===== src/rtl/mem_port_arbiter.sv =====
// rtl/mem_port_arbiter.sv - IF/MEM arbiter for a shared single-ported fixed-latency memory
module mem_port_arbiter #(
    parameter int ADDR_W     = 32,
    parameter int DATA_W     = 32,
    parameter int MEM_LAT    = 2,
    parameter int STARVE_MAX = 4
) (
    input  logic              Clock,
    input  logic              Reset,
    input  logic              IReq,
    input  logic [ADDR_W-1:0] IAddr,
    output logic [DATA_W-1:0] IRdata,
    output logic              IValid,
    output logic              IStall,
    input  logic              DReq,
    input  logic              DWrite,
    input  logic [ADDR_W-1:0] DAddr,
    input  logic [DATA_W-1:0] DWdata,
    output logic [DATA_W-1:0] DRdata,
    output logic              DValid,
    output logic              DStall,
    output logic              MemEn,
    output logic              MemWe,
    output logic [ADDR_W-1:0] MemAddr,
    output logic [DATA_W-1:0] MemWdata,
    input  logic [DATA_W-1:0] MemRdata
);

    localparam int LAT_W    = $clog2(MEM_LAT + 1);
    localparam int STARVE_W = $clog2(STARVE_MAX + 1);

    typedef enum logic [1:0] {
        IDLE   = 2'd0,
        WAIT_I = 2'd1,
        WAIT_D = 2'd2
    } arbState_e;

    arbState_e           state;
    logic [LAT_W-1:0]    latCnt;
    logic [STARVE_W-1:0] starveCnt;
    logic                curWrite;
    logic                grantI;
    logic                grantD;
    logic                starved;

    // Fetch is forced once data has won STARVE_MAX times in a row while fetch waited
    assign starved = IReq && (starveCnt == STARVE_W'(STARVE_MAX));

    // Pick the winner for an access launched from IDLE; data normally has priority
    always_comb begin
        grantI = 1'b0;
        grantD = 1'b0;
        if (state == IDLE) begin
            if (DReq && !starved) begin
                grantD = 1'b1;
            end else if (IReq) begin
                grantI = 1'b1;
            end
        end
    end

    // Stalls follow the requests combinationally and are forced low while in reset
    always_comb begin
        IStall = IReq && !IValid && !Reset;
        DStall = DReq && !DValid && !Reset;
    end

    // Access sequencer: launch, count out the memory latency, capture and signal completion
    always_ff @(posedge Clock or posedge Reset) begin
        if (Reset) begin
            state    <= IDLE;
            latCnt   <= '0;
            curWrite <= 1'b0;
            MemEn    <= 1'b0;
            MemWe    <= 1'b0;
            MemAddr  <= '0;
            MemWdata <= '0;
            IRdata   <= '0;
            DRdata   <= '0;
            IValid   <= 1'b0;
            DValid   <= 1'b0;
        end else begin
            IValid <= 1'b0;
            DValid <= 1'b0;
            case (state)
                IDLE: begin
                    MemEn <= 1'b0;
                    MemWe <= 1'b0;
                    if (grantD) begin
                        state    <= WAIT_D;
                        MemEn    <= 1'b1;
                        MemWe    <= DWrite;
                        MemAddr  <= DAddr;
                        MemWdata <= DWdata;
                        curWrite <= DWrite;
                        latCnt   <= LAT_W'(MEM_LAT);
                    end else if (grantI) begin
                        state    <= WAIT_I;
                        MemEn    <= 1'b1;
                        MemWe    <= 1'b0;
                        MemAddr  <= IAddr;
                        curWrite <= 1'b0;
                        latCnt   <= LAT_W'(MEM_LAT);
                    end
                end
                WAIT_I, WAIT_D: begin
                    MemEn <= 1'b0;
                    MemWe <= 1'b0;
                    // The strobe cycle itself is latency cycle zero, so counting starts after it
                    if (!MemEn) begin
                        if (latCnt == LAT_W'(1)) begin
                            state  <= IDLE;
                            latCnt <= '0;
                            if (state == WAIT_I) begin
                                IRdata <= MemRdata;
                                IValid <= 1'b1;
                            end else begin
                                if (!curWrite) begin
                                    DRdata <= MemRdata;
                                end
                                DValid <= 1'b1;
                            end
                        end else begin
                            latCnt <= latCnt - LAT_W'(1);
                        end
                    end
                end
                default: begin
                    state <= IDLE;
                    MemEn <= 1'b0;
                    MemWe <= 1'b0;
                end
            endcase
        end
    end

    // Starvation counter: counts data grants made over a waiting fetch, saturating
    always_ff @(posedge Clock or posedge Reset) begin
        if (Reset) begin
            starveCnt <= '0;
        end else if (!IReq || grantI) begin
            starveCnt <= '0;
        end else if (grantD && (starveCnt != STARVE_W'(STARVE_MAX))) begin
            starveCnt <= starveCnt + STARVE_W'(1);
        end
    end

endmodule


===== config.mk =====
export PLATFORM = asap7
export DESIGN_NAME = mem_port_arbiter
export DESIGN_NICKNAME = d
export VERILOG_FILES = /design/src/rtl/mem_port_arbiter.sv
export SDC_FILE = /design/constraint.sdc
export NUM_CORES = 1
export LEC_CHECK = 0
export BUFFER_PORTS_ARGS = -buffer_cell BUFx2_ASAP7_75t_R
export CAP_MARGIN = 20
export CORE_ASPECT_RATIO = 0.7
export CORE_UTILIZATION = 55
export CORNER = TC
export DETAILED_ROUTE_END_ITERATION = 7
export PLACE_DENSITY = 0.87
export SLEW_MARGIN = 20
export SYNTH_ARGS = -nofsm -noshare
export SYNTH_HDL_FRONTEND = slang
export SYNTH_SLANG_ARGS = --single-unit

===== constraint.sdc =====
# times in ps, capacitances in fF
create_clock -name Clock -period 1380 [get_ports Clock]
set_clock_uncertainty 10 [all_clocks]
set_input_delay 276 -clock Clock [delete_from_list [all_inputs] [get_ports Clock]]
set_output_delay 276 -clock Clock [all_outputs]
set_load 3 [all_outputs]

==> flow_summary.yaml, run 1 <==
logic_synthesis:
  avgSynthCellArea_um2: 0.148
  synth_flop_cell: "DFFASRHQNx1"
  netlist_instances: 654
  synth_cell_types: 28
  async_flop_share: 1.00
  syn-cell-area_um2: 96.9
  synth_warnings: 1
  seq_area_frac_synth: 0.548
  synth-seq-cells: 140
cts:
  cts-root-buf: "BUFx4"
  cts_buffers: 17
  postCtsSetupBuffers: 0
  clk_pin_slew_worst_paths_ps: 16
  hold_buffers: 0
  cts_sinks: 140
  clk_path_buf_depth: 2
  post_cts_resized: 0
  htreeDepth: 4
  worstSkewPairLatency_ps: 84
  cts_tree: "built"
hold_path:
  hold_class: "reg -> reg"
  hold_depth: 2
floorplanning:
  core_area_um2: 171
  initial_core_util: 0.567
  rows: 40
  die_h_um: 13.1
  dieArea_um2: 234
  die_w_um: 17.9
  io_pins: 267
finish:
  layout_common_cells: "267 x BUFx2, 140 x DFFASRHQNx1, 140 x TIEHIx1, 139 x INVx1, 97 x OA21x2"
  syn2layout_area_growth_pct: 30.9
  num_antenna_cells: 0
  layout_commonest_cell: "BUFx2"
  nFillCells: 877
  final_nets: 1177
  layout-drive-gt1-share: 0.487
sta:
  finalSetupTns_ps: 0
  fin_crit_sh: 0.530
  setup_violations: 0
  max_freq_mhz: 1370
  tightestPinTransition_ps: 249
  rsz0062_at_grt: "false"
  hold_violations: 0
  period_needed_ps: 731
  slew-limit-headroom: 0.222
  slew_viol_final: 0
  fin_hold_ws_ps: 60.4
routing:
  dr.first_iter.drc_count: 154
  routedWlPerCell_um: 1.85
  drt_wl_total_um: 2110
  firstDrtPassIters: 4
  drc: 0
  postRouteAntennaNets: 0
  wl_m4_um: 334
  via_per_inst: 6.35
  num_vias: 7209
  dr_wl_m3_um: 873
  wl_m2_um: 767
run:
  max_cap_violations: 0
place:
  gp_congestion: 0.555
  io_buffers: 266
  dp_hpwl_um: 1560
global_route:
  grt_start_max_net_pins: 75
  grt_pass1_vias: 6589
  grt_usage: 0.108
  grt_overflow_total: 0
  grt_pass1_wl_um: 3240
worst_setup_path:
  critPathArrivalTime_ps: 445
  cp_max_fo: 74
  cpPeakStageDelay_ps: 48
  crit_top_cell: "BUFx2"
  worstPathCellList: "BUFx2 > INVx4 > AND3x1 > BUFx2"
  worstPathRequired_ps: 1094
  slowest_stage: "INVx4"
  r2r_cells: 4
  end_kind: "primary output"
  start_kind: "primary input"
  path_class: "in -> out"
power_and_ir_drop:
  p_leak_nw: 88.6
  power_per_cell_area_nw_per_um2: 4940
  vdd_drop_max_mv: 2.64
  totalPowerFinal_mw: 0.626
outcome:
  outcome: "complete, no violations"
-- routing by layer --
metal	global-route usage	share of wire
M7	0	0
M6	0	0
M5	0.0413	0.062
M4	0.0550	0.16
M3	0.187	0.41
M2	0.259	0.36
-- path summary, 6_finish.rpt --
path / startpoint / end / slack, ps
max in group asynchronous: Reset / MemAddr[2] / 975
hold / removal: DRdata[9] / DRdata[9] / 60
min in group asynchronous: Reset / MemWe / 205
setup / recovery: Reset / IStall / 649
hold reg to reg: DRdata[9] / DRdata[9] / 60
setup reg to reg: state[1] / IRdata[16] / 934
-- registers in the layout, summed over array words and instances, names as in the netlist --
name,flops
IValid,1
latCnt,2
IRdata,32
MemAddr,32
starveCnt,3
DValid,1
curWrite,1
DRdata,32
MemWdata,32
MemWe,1
MemEn,1
state,2
-- power by group --
| group | total (mW) | internal (mW) | switching (mW) |
|---|---|---|---|
| clock | 0.114 | 0.0642 | 0.0499 |
| sequential | 0.226 | 0.194 | 0.0325 |
| combinational | 0.286 | 0.137 | 0.149 |
| total | 0.626 | 0.395 | 0.231 |
-- layout make-up --
cell class | instances | area (um2) | area share
multi-input combinational | 332 | 33.3 | 0.263
timing repair buffer | 271 | 20.1 | 0.158
clock buffer | 21 | 4.05 | 0.0320
clock inverter | 10 | 1.56 | 0.0123
inverter | 142 | 6.28 | 0.0496
tap | 80 | 2.33 | 0.0184
tie | 140 | 6.12 | 0.0483
sequential | 140 | 53.1 | 0.419
-- synthesized netlist by cell type (3+ instances only) --
cell         count  area, um2
BUFx12f          3      0.787
NAND2x1         36       3.15
BUFx4f           6      0.700
BUFx6f           5      0.729
AND2x2           4      0.350
INVx1          140       6.12
OR2x2           65       5.69
AO21x1          37       3.24
AND3x1           7      0.612
BUFx2           13      0.948
OA21x2          97       9.90
BUFx3           12       1.05
DFFASRHQNx1    140       53.1
NOR2x1          36       3.15
OA211x2          5      0.583
OA22x2          33       4.81
-- per-stage QoR --
step / instances / util / cell area, um2 / setup WS (ps)
after floorplan: 793 / - / 103 / 308
after global placement: 1103 / 0.707 / 121 / 659
after detailed placement: 1103 / 0.707 / 121 / 663
after CTS: 1134 / 0.740 / 126 / 663
after global routing: 1136 / 0.742 / 127 / 645
final: 1136 / 0.742 / 127 / 649
-- critical path, delay by kind of cell --
kind | cells | cell delay, ps
buffers and inverters | 3 | 91
and+or+nand+nor | 1 | 41
-- cells by family after synthesis --
| logic type | Yosys count | synth area share |
|---|---|---|
| simple gates | 154 | 0.140 |
| compound gates | 176 | 0.200 |
| flops | 140 | 0.548 |
| buf+inv | 181 | 0.108 |
| xor+xnor | 2 | 0.00331 |
| other cells | 1 | 0.000452 |
Power figures use the tool's default switching activity.
==> run 2: changes to the inputs <==
Settings changed: CORE_UTILIZATION 55 to 47, PLACE_DENSITY 0.87 to 0.79.
Clock period 1380 ps to 640 ps, I/O delays scaled along.
==> run 2 against run 1 <==
Global-route usage shrank 0.88 points. Clock power grew 110%. Combinational power grew 110%. Sequential power increased by 120%. Final cell count grew 0.88%. Worst setup slack lost 400 ps. Hold slack worse by 9.5 ps. Register-to-register slack worse by 680 ps. Core utilization is 12 points lower. Critical path type unchanged. Largest power group unchanged.
==> flow_summary.yaml, run 2 (same netlist as run 1, synthesis figures left out) <==
outcome:
  outcome: "complete, no violations"
routing:
  num_vias: 7233
  dr_wl_m3_um: 880
  wl_m2_um: 886
  dr.first_iter.drc_count: 173
  drt_wl_total_um: 2200
  via_per_inst: 6.31
  firstDrtPassIters: 4
  postRouteAntennaNets: 0
  drc: 0
  routedWlPerCell_um: 1.92
  wl_m4_um: 331
run:
  max_cap_violations: 0
sta:
  tightestPinTransition_ps: 205
  max_freq_mhz: 2580
  slew-limit-headroom: 0.358
  fin_crit_sh: 0.606
  rsz0062_at_grt: "false"
  setup_violations: 0
  slew_viol_final: 0
  finalSetupTns_ps: 0
  period_needed_ps: 388
  fin_hold_ws_ps: 51.0
  hold_violations: 0
worst_setup_path:
  end_kind: "primary output"
  cp_max_fo: 45
  path_class: "in -> out"
  start_kind: "primary input"
  r2r_setup_slack_ps: 256
  worstPathRequired_ps: 502
  critPathArrivalTime_ps: 250
finish:
  layout_common_cells: "267 x BUFx2, 140 x DFFASRHQNx1, 140 x TIEHIx1, 139 x INVx1, 97 x OA21x2"
  num_antenna_cells: 0
  layout-drive-gt1-share: 0.488
  nFillCells: 1118
  syn2layout_area_growth_pct: 31.3
  layout_commonest_cell: "BUFx2"
  final_nets: 1178
  multi_input_area_um2: 33.3
  ff_latch_area_um2: 53.1
cts:
  hold_buffers: 0
  cts_buffers: 17
  worstSkewPairLatency_ps: 84
  cts-root-buf: "BUFx4"
  post_cts_resized: 0
  clk_path_buf_depth: 2
  postCtsSetupBuffers: 0
  htreeDepth: 4
  cts_sinks: 140
  cts_tree: "built"
  clk_pin_slew_worst_paths_ps: 16
power_and_ir_drop:
  vdd_drop_max_mv: 2.80
  power_per_cell_area_nw_per_um2: 10600
  totalPowerFinal_mw: 1.35
  p_leak_nw: 88.9
global_route:
  grt_pass1_wl_um: 3370
  grt_start_max_net_pins: 99
  grt_overflow_total: 0
  grt_usage: 0.0994
  grt_pass1_vias: 6702
floorplanning:
  initial_core_util: 0.476
  rows: 44
  dieArea_um2: 268
  die_h_um: 14.0
  core_area_um2: 203
  die_w_um: 19.2
  io_pins: 267
place:
  io_buffers: 266
  gp_congestion: 0.583
  dp_hpwl_um: 1590
hold_path:
  hold_class: "in -> async"
[run 2: metrics by stage]
step	cell area, um2	std cells	worst slack (ps)	utilization
after floorplan	103	793	96.6	-
after global routing	127	1146	242	0.625
after CTS	127	1144	240	0.623
final	127	1146	252	0.625
after detailed placement	121	1112	223	0.596
after global placement	121	1112	227	0.596
[run 2: final timing paths]
check                                  start      endpoint  depth (start not counted)
worst max register to register      state[0]    MemAddr[9]                          4
worst min-delay path                   Reset    IRdata[14]                          2
min in group Clock              MemRdata[31]    DRdata[31]                          2
worst min register to register     DRdata[1]     DRdata[1]                          2
max in group asynchronous              Reset  MemWdata[18]                          3
worst max-delay path                   Reset        DStall                          4
[run 2: area by class of cell]
| type | instances | share of cell area |
|---|---|---|
| Timing Repair Buffer | 272 | 0.159 |
| Clock buffer | 19 | 0.0284 |
| Inverter | 142 | 0.0494 |
| Clock inverter | 13 | 0.0155 |
| Tap cell | 88 | 0.0202 |
| Tie cell | 140 | 0.0481 |
| Multi-Input combinational cell | 332 | 0.262 |
| Sequential cell | 140 | 0.417 |
[run 2: report_power, final]
part	switching [mW]	total, mW	internal, mW
Sequential	0.0713	0.489	0.417
Clock	0.116	0.245	0.128
Combinational	0.319	0.614	0.294
[run 2: layer usage]
metal / track usage / up-vias / part of all wire
M7: 0 / - / 0
M6: 0 / 0 / 0
M5: 0.0325 / 0 / 0.047
M4: 0.0577 / 151 / 0.15
M3: 0.160 / 552 / 0.40
M2: 0.246 / 3861 / 0.40
M1: - / 2669 / -
[run 2: critical path, cell delays in order]
cell	delay [ps]
BUFx2	19
INVx4	38
AND3x1	36
BUFx2	27
